<file path="src/rtl/base_transpose_stream.sv">
`default_nettype none
// ============================================================================
// Module      : base_transpose_stream
// Description : Double-banked streaming matrix transpose. Rows of cs elements
//               fill one bank while columns of rs elements drain the other.
// Revision    : 1.0 - initial release
// ============================================================================

module base_transpose_stream #(
    parameter int w  = 1,
    parameter int rs = 2,
    parameter int cs = 2
) (
    input  logic              clk,
    input  logic              reset_n,
    input  logic              i_v,
    output logic              i_r,
    input  logic [0:w*cs-1]   i_d,
    output logic              o_v,
    input  logic              o_r,
    output logic [0:w*rs-1]   o_d,
    output logic              o_last
);

    // Counter widths stay at least one bit so rs == 1 / cs == 1 remain legal.
    localparam int c_rw = (rs > 1) ? $clog2(rs) : 1;
    localparam int c_cw = (cs > 1) ? $clog2(cs) : 1;

    localparam logic [c_rw-1:0] c_row_last = c_rw'(rs - 1);
    localparam logic [c_cw-1:0] c_col_last = c_cw'(cs - 1);
    localparam logic [c_rw-1:0] c_row_one  = c_rw'(1);
    localparam logic [c_cw-1:0] c_col_one  = c_cw'(1);

    logic [0:w-1]      r_mem [0:1][0:rs-1][0:cs-1];
    logic [1:0]        r_full;
    logic              r_wptr;
    logic              r_rptr;
    logic [c_rw-1:0]   r_row;
    logic [c_cw-1:0]   r_col;

    logic              w_wr;
    logic              w_rd;
    logic              w_wr_last;
    logic              w_rd_last;

    assign i_r       = reset_n & ~r_full[r_wptr];
    assign o_v       = reset_n & r_full[r_rptr];
    assign o_last    = o_v & (r_col == c_col_last);

    assign w_wr      = i_v & i_r;
    assign w_rd      = o_v & o_r;
    assign w_wr_last = w_wr & (r_row == c_row_last);
    assign w_rd_last = w_rd & (r_col == c_col_last);

    // Pointers, counters and full flags. A bank can only be filled while it
    // is empty and only drained while it is full, so the set and clear of the
    // full flags never target the same bank in one cycle.
    always_ff @(posedge clk) begin
        if (!reset_n) begin
            r_full <= 2'b00;
            r_wptr <= 1'b0;
            r_rptr <= 1'b0;
            r_row  <= '0;
            r_col  <= '0;
        end else begin
            if (w_wr) begin
                if (w_wr_last) begin
                    r_row  <= '0;
                    r_wptr <= ~r_wptr;
                end else begin
                    r_row  <= r_row + c_row_one;
                end
            end

            if (w_rd) begin
                if (w_rd_last) begin
                    r_col  <= '0;
                    r_rptr <= ~r_rptr;
                end else begin
                    r_col  <= r_col + c_col_one;
                end
            end

            if (w_wr_last) begin
                r_full[r_wptr] <= 1'b1;
            end
            if (w_rd_last) begin
                r_full[r_rptr] <= 1'b0;
            end
        end
    end

    // Storage is deliberately left out of reset; the full flags gate its use.
    always_ff @(posedge clk) begin
        if (w_wr) begin
            for (int r = 0; r < rs; r++) begin
                if (r_row == c_rw'(r)) begin
                    for (int c = 0; c < cs; c++) begin
                        r_mem[r_wptr][r][c] <= i_d[c*w +: w];
                    end
                end
            end
        end
    end

    generate
        for (genvar gr = 0; gr < rs; gr++) begin : g_row
            logic [0:w-1] w_elem;

            always_comb begin
                w_elem = '0;
                for (int c = 0; c < cs; c++) begin
                    if (r_col == c_cw'(c)) begin
                        w_elem = r_mem[r_rptr][gr][c];
                    end
                end
            end

            assign o_d[gr*w +: w] = w_elem;
        end
    endgenerate

endmodule

`default_nettype wire

</file>
<file path="config.mk">
export PLATFORM = ihp-sg13g2
export DESIGN_NAME = base_transpose_stream
export DESIGN_NICKNAME = d
export VERILOG_FILES = /design/src/rtl/base_transpose_stream.sv
export SDC_FILE = /design/constraint.sdc
export NUM_CORES = 1
export LEC_CHECK = 0
export ABC_AREA = 1
export ABC_CLOCK_PERIOD_IN_PS = 1000
export BUFFER_PORTS_ARGS = -buffer_cell sg13g2_buf_2
export CORE_AREA = 22 22 85 88
export DETAILED_ROUTE_END_ITERATION = 8
export DIE_AREA = 0 0 107 110
export HOLD_SLACK_MARGIN = 0.15
export PLACE_DENSITY = 0.59
export SLEW_MARGIN = 0
export SYNTH_ARGS = -nofsm -noshare
export SYNTH_HDL_FRONTEND = slang
export SYNTH_SLANG_ARGS = --single-unit
</file>
<file path="constraint.sdc">
create_clock -name clk -period 1 [get_ports clk]
set_input_delay 0.05 -clock clk [delete_from_list [all_inputs] [get_ports clk]]
set_output_delay 0.05 -clock clk [all_outputs]
set_load 0.02 [all_outputs]
</file>
# --- Word-level counts from Yosys, hierarchy flattened ---
# Memory sizes are Yosys's and may differ from the RTL's. A register that Yosys moved wholly into a read port is not among the register bits.
# Cells that the tools add are included.
word_totals:
  memories: 1
  register_bits: 6
  input_bits: 6
  output_inout_bits: 5
  ramBits: 8
  word_cells: 52
op_classes:
  n_reduce_logical: 4
  muxes: 23
  magnitude_cmp: 4
  n_addsub: 2
  bitwise_logic: 13
memory_table:
  columns: ["name", "words", "width", "rd", "rd_ports_with_merged_regs", "write_ports", "line_no", "rtl"]
  rows:
  - ["r_mem", 2, 4, 1, 1, 1, "34", "logic [0:w-1] r_mem [0:1][0:rs-1][0:cs-1];"]
op_table:
  columns: ["operator", "n"]
  rows:
  - ["1-bit 2-to-1 mux", 18]
  - ["1-bit AND", 7]
  - ["2-bit 2-to-1 mux", 3]
  - ["1-bit by 2-bit < comparator with 1-bit output, second input constant", 2]
  - ["2-bit AND reduction", 2]
  - ["1-bit inverter", 3]
  - ["1-bit adder, second input constant", 2]
  - ["2-bit AND", 1]
  - ["1-bit demux with 1-bit select", 2]
  - ["1-bit greater-or-equal comparator, second input constant", 2]
  - ["1-bit logical AND", 2]
  - ["2-bit inverter", 1]
  - ["2-bit OR", 1]

# --- Longest topological paths before layout ---
# Gate-level depths: netlist of run 1.
logic_depth:
  ltp_word: 10
  depth_mapped: 8
  mapped_depth_nobuf: 8

# --- Least setup slack after synthesis of run 1 ---
# OpenSTA, ideal clock, no wires.
synth_path:
  path_kind: "reg2reg"
  start: "reg r_wptr"
  end: "mem r_mem[1][0] (netlist bit)"
  setup_ns: 0.119
  path_buffers: 0
  t_required_ns: 0.881
  period_less_slack_ns: 0.878
  setup_slack_ns: 0.122
  stages_incl_launch_ff: 8
  arrival_time_ns: 0.759
  cell_sequence: "dfrbpq_1 nor2_2 inv_2 nand3_1 nor2_2 nand2_1 nand2_1 nand2_1"
synth_between:
  elab_chain_len: 7
synth_lines:
  columns: ["item", "line_no", "rtl"]
  rows:
  - ["start, declared", "36", "logic r_wptr;"]
  - ["start signal, assigned", "69", "r_wptr <= ~r_wptr;"]
  - ["1-bit 2-to-1 mux (not written as such) (2 in a row)", "46", "assign i_r = reset_n & ~r_full[r_wptr];"]
  - ["1-bit inverter", "46", null]
  - ["1-bit AND", "46", null]
  - ["1-bit AND", "50", "assign w_wr = i_v & i_r;"]
  - ["1-bit 2-to-1 mux", "95", "if (w_wr) begin"]
  - ["1-bit 2-to-1 mux (not written as such)", "99", "r_mem[r_wptr][r][c] <= i_d[c*w +: w];"]
  - ["end, declared", "34", null]
# Parallel ways exist; a longest one is shown, timed or not. The select of a mux whose other input is x is not followed.

# --- Worst setup path in the final report of run 1 ---
layout_path:
  start: "reg r_rptr"
  end: "reg r_full[1]"
layout_between:
  elab_chain_len: 7
  elab_cells_between_ends: 13
  cone_classes: "order compare (2); mux (5); bitwise (5); reduce/logical (1)"
layout_lines:
  columns: ["item", "line_no", "rtl"]
  rows:
  - ["start, declared", "37", "logic r_rptr;"]
  - ["start signal, assigned", "78", "r_rptr <= ~r_rptr;"]
  - ["1-bit by 2-bit < comparator with 1-bit output (not written as such) or 1-bit greater-or-equal comparator (tied branches)", "88", "r_full[r_rptr] <= 1'b0;"]
  - ["1-bit logical AND (not written as such)", "88", null]
  - ["1-bit 2-to-1 mux (not written as such)", "88", null]
  - ["1-bit demux with 1-bit select", "88", null]
  - ["2-bit inverter (no line)", null, null]
  - ["2-bit AND (no line)", null, null]
  - ["2-bit 2-to-1 mux *", "87", "if (w_rd_last) begin"]
  - ["end signal, assigned", "60", "r_full <= 2'b00;"]
  - ["end signal, assigned by index", "85", "r_full[r_wptr] <= 1'b1;"]
  - ["end signal, assigned by index", "88", null]
  - ["end, declared", "35", "logic [1:0] r_full;"]
# Every way passes the cells marked *; elsewhere a longest branch is shown, timed or not. The select of a mux whose other input is x is not followed.
# A chain may end at the register's enable or synchronous reset.

==> qor.yml, run 1 <==
endpoint_kind: "flop"
drtPass1Iterations: 4
cts_buffers: 5
syn_area_um2: 1460
routed_wl_mm: 2.51
hp-class: "in -> reg"
setup_slack_ps: 83.9
synth_top_area_share_pct: 50.5
path_delay_family: "simple AND/OR/NAND/NOR gates"
die_w_um: 107
cts_root_buf: "buf_2"
post_drt_wl_per_cell_um: 17.6
ir_worst_vdd_mv: 3.42
path_buf_inv: 0
crit_chain: "nor2_1, nor2_1, nand4_1, a21oi_1, nor2_1"
yosysTopAreaCell: "dfrbpq_1"
power_density_nw_per_um2: 708
cap_violations: 0
worst_ep_arrival_time_ps: 980
rows: 17
grt_pass1_wl_mm: 4.18
syn_to_final_growth_pct: 25.2
cts_sinks: 15
crit_path_top_delay_cell: "dfrbpq_1"
period_share_pct: 91.6
grt_usage_pct: 3.42
grt_max_degree: 7
cts_tree: "done"
fp.dieArea_um2: 11800
grt_pass1_vias: 743
ant_nets: 0
finalPower_mw: 1.29
yosysSeqAreaShare_pct: 50.5
syn_avg_cell_area_um2: 13.9
via_count: 710
yosys_warnings: 1
rsz0062_at_grt: "false"
dieHeight_um: 110
final_cell_mix: "nand2_1 (37), tiehi (15), buf_2 (15)"
period_needed_ps: 916
maxSlewViolCount: 0
synth.area.top_cells: "dfrbpq_1 (51%), nand2_1 (18%), nor2_1 (6.0%), inv_1 (3.7%), nor3_2 (3.4%)"
crit_top_cell: "nor2_1"
ioPinCount: 11
drv_fanout: 0
path_max_fanout: 4
n_tap_cell: 0
finClkSkew_ps: 4.78
crit_type: "reg -> reg"
relSlewSlack_pct: 92.9
io_buffers: 10
grt_remaining_overflow: 0
worstMarginPinSlew_ps: 177
initial_core_util_pct: 36.0
pre_cts_ws_ps: 66.2
layout.nets: 150
antenna_found_initial: 0
dpl.hpwl_mm: 1.96
crit_required_ps: 1070
max_stage_delay_ps: 220
drt_drc_violations_left: 0
hold_violations: 0
core_area_um2: 4040
gp_congestion: 0.484
drt_iter0_markers: 31
fin_setup_tns_ps: 0
yosys.cell_types.count: 17
fmax_ghz: 1.09
final_common_cell: "nand2_1"
h-tree-depth: 2
setup_viol: 0
syn_inst: 105
synth.ff_latch_count: 15
start_kind: "flop"
drive_above_1_share_pct: 18.9
status: "finished clean"
clockBufferDepth: 2
antennaDiodeCount: 0
clk_latency_ps: 180
hold_ws_ps: 187
via_per_inst: 4.97
clkTransAtPathRegs_ps: 50
p_leak_nw: 143
-- where the power goes --
| group | internal, mW | switching [mW] |
|---|---|---|
| registers | 0.889 | 0.0227 |
| logic | 0.0667 | 0.0769 |
| clock network | 0.102 | 0.133 |
| total | 1.06 | 0.232 |
-- path summary, 6_finish.rpt --
check                   start          end  slack [ps]  cells after the start
setup / recovery       r_rptr    r_full[1]          80                      5
hold / removal        reset_n         flop         190                      3
setup reg to reg       r_rptr    r_full[1]          80                      5
hold reg to reg   r_mem[1][0]  r_mem[1][0]         290                      2
-- final cells by class --
cell class	instances	area, um^2
multi-input combinational	74	619
fill	268	2220
sequential	15	738
timing repair buffer	20	225
clock buffer	5	45.4
clock inverter	1	5.44
inverter	13	79.8
tie	15	109
-- cells by family after synthesis --
kind of cell,Yosys count,share of synthesized area [%]
AO/OA/AOI/OAI,8,5.61
other,1,0.499
buffers and inverters,15,6.48
flip-flops,15,50.5
AND/OR/NAND/NOR,66,36.9
-- worst register-to-register path: stages, from the launching register on --
cell      delay (ps)
dfrbpq_1         220
nor2_1            90
nor2_1            80
nand4_1          170
a21oi_1          180
nor2_1            70
-- metrics by stage --
step | std cells | cell area [um^2] | util, %
4_1_cts | 140 | 1790 | 44.3
3_5_place_dp | 128 | 1640 | 40.6
2_1_floorplan | 119 | 1560 | -
5_1_grt | 143 | 1820 | 45.1
6_report | 143 | 1820 | 45.1
3_3_place_gp | 128 | 1640 | 40.6
-- Yosys cell counts --
library cell and instances:
inv_4 1, a22oi_1 2, nor3_2 3, inv_1 10, nor2_2 2, nor2b_1 3, buf_1 2, nor3_1 4
nor2_1 12, tiehi 1, a21oi_1 5, nand4_1 1, inv_2 2, dfrbpq_1 15, nand3_1 4, nand2_1 37
a21oi_2 1
-- per-layer routing --
layer,up-vias,GRT usage (%),wire length [um]
Metal1,398,-,-
Metal2,302,8.42,1330
Metal3,10,5.57,1110
Metal4,0,0,69
Metal5,-,0,0
-- flip-flops by register name, indices dropped and copies added (netlist names), named ones only --
name and cells:
r_rptr 1, r_wptr 1, r_row 1, r_mem 8, r_full 2, r_col 1
-- repair_timing --
item | in CTS | in global routing
gates resized for setup | 0 | 2
endpoints found under the hold margin | 12 | 0
setup buffers | 0 | 3
endpoints found under the setup margin | 0 | 9
hold buffers | 6 | 0
Power figures use the tool's default switching activity.
==> inputs of run 2 (changes only) <==
--- a/config.mk
+++ b/config.mk
@@ -6,13 +6,13 @@
 export NUM_CORES = 1
 export LEC_CHECK = 0
 export ABC_AREA = 1
-export ABC_CLOCK_PERIOD_IN_PS = 1000
+export ABC_CLOCK_PERIOD_IN_PS = 800
 export BUFFER_PORTS_ARGS = -buffer_cell sg13g2_buf_2
-export CORE_AREA = 22 22 85 88
+export CORE_AREA = 20 20 83 86
 export DETAILED_ROUTE_END_ITERATION = 8
-export DIE_AREA = 0 0 107 110
+export DIE_AREA = 0 0 103 106
 export HOLD_SLACK_MARGIN = 0.15
-export PLACE_DENSITY = 0.59
+export PLACE_DENSITY = 0.61
 export SLEW_MARGIN = 0
 export SYNTH_ARGS = -nofsm -noshare
 export SYNTH_HDL_FRONTEND = slang
==> constraint.sdc (replaced) <==
create_clock -name clk -period 0.8 [get_ports clk]
set_input_delay 0.04 -clock clk [delete_from_list [all_inputs] [get_ports clk]]
set_output_delay 0.04 -clock clk [all_outputs]
set_load 0.02 [all_outputs]
==> qor.yml, run 2 (same netlist as run 1, synthesis figures left out) <==
status: "finished, violations left"
violations: "negative setup slack"
cts_sinks: 15
drive_above_1_share_pct: 33.8
largest_register_ffs: 8
finClkSkew_ps: 7.76
drtPass1Iterations: 4
hold_violations: 0
antennaDiodeCount: 0
crit_path_top_delay_cell: "dfrbpq_2"
routed_wl_mm: 2.69
via_per_inst: 4.79
fp.dieArea_um2: 10900
crit_required_ps: 880
core_area_um2: 3770
cap_violations: 0
h-tree-depth: 2
dieHeight_um: 106
initial_core_util_pct: 38.6
ir_worst_vdd_mv: 4.39
final_common_cell: "nand2_1"
ant_nets: 0
top_register: "r_mem"
drt_drc_violations_left: 0
gp_congestion: 0.501
cts_buffers: 5
clockBufferDepth: 2
max_stage_delay_ps: 220
relSlewSlack_pct: 92.4
crit_type: "reg -> reg"
setup_slack_ps: -50.1
worstMarginPinSlew_ps: 191
path_delay_family: "simple AND/OR/NAND/NOR gates"
post_drt_wl_per_cell_um: 17.1
rsz0062_at_grt: "true"
final_cell_mix: "nand2_1 (27), buf_2 (16), tiehi (15), buf_1 (15)"
reg.largest.list: "r_mem: 8 flops, r_full: 2 flops"
crit_top_cell: "nand2_1"
io_buffers: 10
grt_usage_pct: 3.98
cts_root_buf: "buf_2"
grt_pass1_vias: 776
clkTransAtPathRegs_ps: 50
drt_iter0_markers: 49
power_density_nw_per_um2: 819
path_max_fanout: 4
n_tap_cell: 0
worst_ep_arrival_time_ps: 930
syn_to_final_growth_pct: 40.5
grt_max_degree: 6
maxSlewViolCount: 0
setup_viol: 16
pre_cts_ws_ps: -76.1
grt_pass1_wl_mm: 4.59
start_kind: "flop"
antenna_found_initial: 0
period_needed_ps: 850
regArea_um2: 744
fill_cells: 230
fmax_ghz: 1.18
path_buf_inv: 1
rows: 16
endpoint_kind: "flop"
crit_chain: "nor2_2, nor3_2, nand3_1, buf_1, nand2_1, nand2_1"
ioPinCount: 11
die_w_um: 103
layout.nets: 162
grt_remaining_overflow: 0
multiInputGateArea_um2: 691
cts_tree: "done"
rrSetupSlack_ps: -50
fin_setup_tns_ps: -478
drv_fanout: 0
p_leak_nw: 116
via_count: 752
period_share_pct: 106
finalPower_mw: 1.68
hp-class: "in -> reg"
clk_latency_ps: 190
## run 2: cell types whose count changed in the layout (fill, tap and decap cells not counted), sizes merged
cell,before,now
dlygate4sd3,6,4
buf,19,35
## run 2: layout make-up
class | count | area share [%]
clock buffer | 7 | 2.93
multi-input combinational | 74 | 33.8
clock inverter | 1 | 0.266
timing repair buffer | 32 | 16.9
tie | 15 | 5.32
inverter | 13 | 4.44
sequential | 15 | 36.4
## run 2: worst paths after layout
check / start / to / cells past startpoint
hold reg to reg: r_mem[0][3] / r_mem[0][3] / 2
setup reg to reg: r_wptr / r_mem[1][2] / 6
setup / recovery: r_wptr / r_mem[1][2] / 6
hold / removal: reset_n / r_col / 4
## run 2: what timing repair did
item | 4_1_cts | 5_1_grt
resized for setup | 14 | 17
endpoints found under the hold margin | 12 | 4
setup buffers | 4 | 3
hold buffers | 3 | 1
endpoints found under the setup margin | 18 | 20
pin swaps | 8 | 5
## run 2: worst reg2reg max path: cells and delay by family, from the launching register on
| family | cells | stage delay (ps) |
|---|---|---|
| simple gates | 5 | 420 |
| flops | 1 | 220 |
| buf+inv | 1 | 110 |
## run 2: routing by layer
metal | routed length [um] | GRT usage (%) | up-vias
Metal1 | - | - | 427
Metal4 | 33 | 0 | 0
Metal5 | 0 | 0 | -
Metal2 | 1630 | 11.4 | 315
Metal3 | 1020 | 5.43 | 10
## run 2: power by group
part / internal [mW] / switching, mW / total, mW
logic: 0.0960 / 0.106 / 0.202
registers: 1.11 / 0.0311 / 1.14
clock network: 0.155 / 0.175 / 0.330
total: 1.36 / 0.312 / 1.68
## run 2: metrics by stage
step	hold WS, ps	utilization [%]	area (um^2)	instances
finish	161	54.2	2040	157
global route	155	54.2	2040	157
CTS	35.8	50.9	1920	153
floorplan	126	-	1560	119
global placement	240	45.8	1730	139
detailed placement	240	45.8	1730	139
==> inputs of run 3 (changes only) <==
==> constraint.sdc (replaced) <==
create_clock -name clk -period 0.8 [get_ports clk]
set_input_delay 0.16 -clock clk [delete_from_list [all_inputs] [get_ports clk]]
set_output_delay 0.16 -clock clk [all_outputs]
set_load 0.02 [all_outputs]
==> qor.yml, run 3 (same netlist as run 1, synthesis figures left out) <==
status: "finished, violations left"
violations: "negative setup slack"
setup_viol: 20
rows: 16
reg.largest.list: "r_mem: 8 flops, r_full: 2 flops"
syn_to_final_growth_pct: 47.3
routed_wl_mm: 2.90
ioPinCount: 11
fp.dieArea_um2: 10900
drive_above_1_share_pct: 45.1
largest_register_ffs: 8
grt_usage_pct: 4.02
start_kind: "flop"
antenna_found_initial: 0
hold_ws_ps: 179
crit_type: "reg -> reg"
max_stage_delay_ps: 190
cts_sinks: 15
gp_congestion: 0.490
dieHeight_um: 106
setup_slack_ps: -162
dpl.hpwl_mm: 2.09
crit_required_ps: 880
path_delay_family: "simple AND/OR/NAND/NOR gates"
cap_violations: 0
via_count: 784
drv_fanout: 0
power_density_nw_per_um2: 798
maxSlewViolCount: 0
clockBufferDepth: 2
io_buffers: 10
crit_path_top_delay_cell: "dfrbpq_2"
placed_cells: 145
cts_root_buf: "buf_2"
grt_remaining_overflow: 0
grt_pass1_vias: 793
endpoint_kind: "flop"
clk_latency_ps: 190
drtPass1Iterations: 4
period_share_pct: 120
regArea_um2: 746
rsz0062_at_grt: "true"
route.metal4.wl_um: 64
h-tree-depth: 2
finClkSkew_ps: 4.90
core_area_um2: 3770
via_per_inst: 4.78
hold_violations: 0
ant_nets: 0
clkTransAtPathRegs_ps: 60
top_register: "r_mem"
fill_cells: 236
grt_pass1_wl_mm: 4.69
antennaDiodeCount: 0
fin_cells: 164
pre_cts_ws_ps: -97.8
post_drt_wl_per_cell_um: 17.7
r2r_cells: 10
n_tap_cell: 0
cts_buffers: 5
hp-class: "in -> reg"
fmax_ghz: 1.04
die_w_um: 103
path_buf_inv: 4
highest_layer: "Metal5"
relSlewSlack_pct: 94.3
multiInputGateArea_um2: 758
period_needed_ps: 962
layout.nets: 169
min_path_cells: 3
grt_max_degree: 6
p_leak_nw: 109
final_core_util_pct: 56.8
drt_iter0_markers: 61
final_common_cell: "buf_1"
initial_core_util_pct: 38.6
worstMarginPinSlew_ps: 142
path_max_fanout: 4
drt_drc_violations_left: 0
final_cell_mix: "buf_1 (22), nand2_1 (19), buf_2 (19)"
ir_worst_vdd_mv: 5.59
wl_metal2_mm: 1.76
cts_tree: "done"
crit_chain: "buf_1, inv_2, nor2_2, inv_2, nand3_1, buf_4, nor2_2, nand2_2, nand2_2, nand2_1"
dr_wl_metal3_mm: 1.07
worst_ep_arrival_time_ps: 1040
cp_num_cells: 10
[run 3: cell type report]
class                           instances  area share, %
Timing Repair Buffer                   39           17.4
Tie cell                               15           5.08
Sequential cell                        15           34.8
Inverter                               13           4.23
Clock inverter                          1          0.254
Clock buffer                            7           2.79
Multi-Input combinational cell         74           35.4
[run 3: worst paths after layout]
check	from	end	slack (ps)
max	r_full[0]	r_mem[1][1]	-160
min	i_d[0]	r_mem[0][1]	180
max reg2reg	r_full[0]	r_mem[1][1]	-160
min reg2reg	r_mem[0][3]	r_mem[0][3]	310
[run 3: metrics by stage]
step	power (mW)	TNS, ps	cell area, um^2
after global routing	1.79	-4020	2140
after detailed placement	1.33	-1140	1770
after global placement	1.32	-984	1770
final	1.71	-2400	2140
after CTS	1.69	-1580	1990
after floorplan	1.26	-77.2	1560
[run 3: report_power, final]
part,internal (mW),switching [mW]
combinational,0.104,0.119
sequential,1.11,0.0404
clock,0.155,0.178
total,1.37,0.338
[run 3: routing by layer]
| metal | global-route usage (%) | vias to the layer above |
|---|---|---|
| Metal1 | - | 440 |
| Metal5 | 0 | - |
| Metal4 | 0 | 2 |
| Metal2 | 11.0 | 328 |
| Metal3 | 5.86 | 14 |
[run 3: repair_timing]
item | CTS | global route
setup buffers | 5 | 7
pin swaps | 10 | 18
gates cloned | 0 | 0
endpoints found under the setup margin | 20 | 20
hold buffers | 1 | 0
endpoints found under the hold margin | 1 | 0
gates resized for setup | 24 | 27
[run 3: worst reg2reg max path: cells and delay by family, from the launching register on]
family	cells	stage delay, ps
flops	1	190
buf+inv	4	250
simple gates	6	420
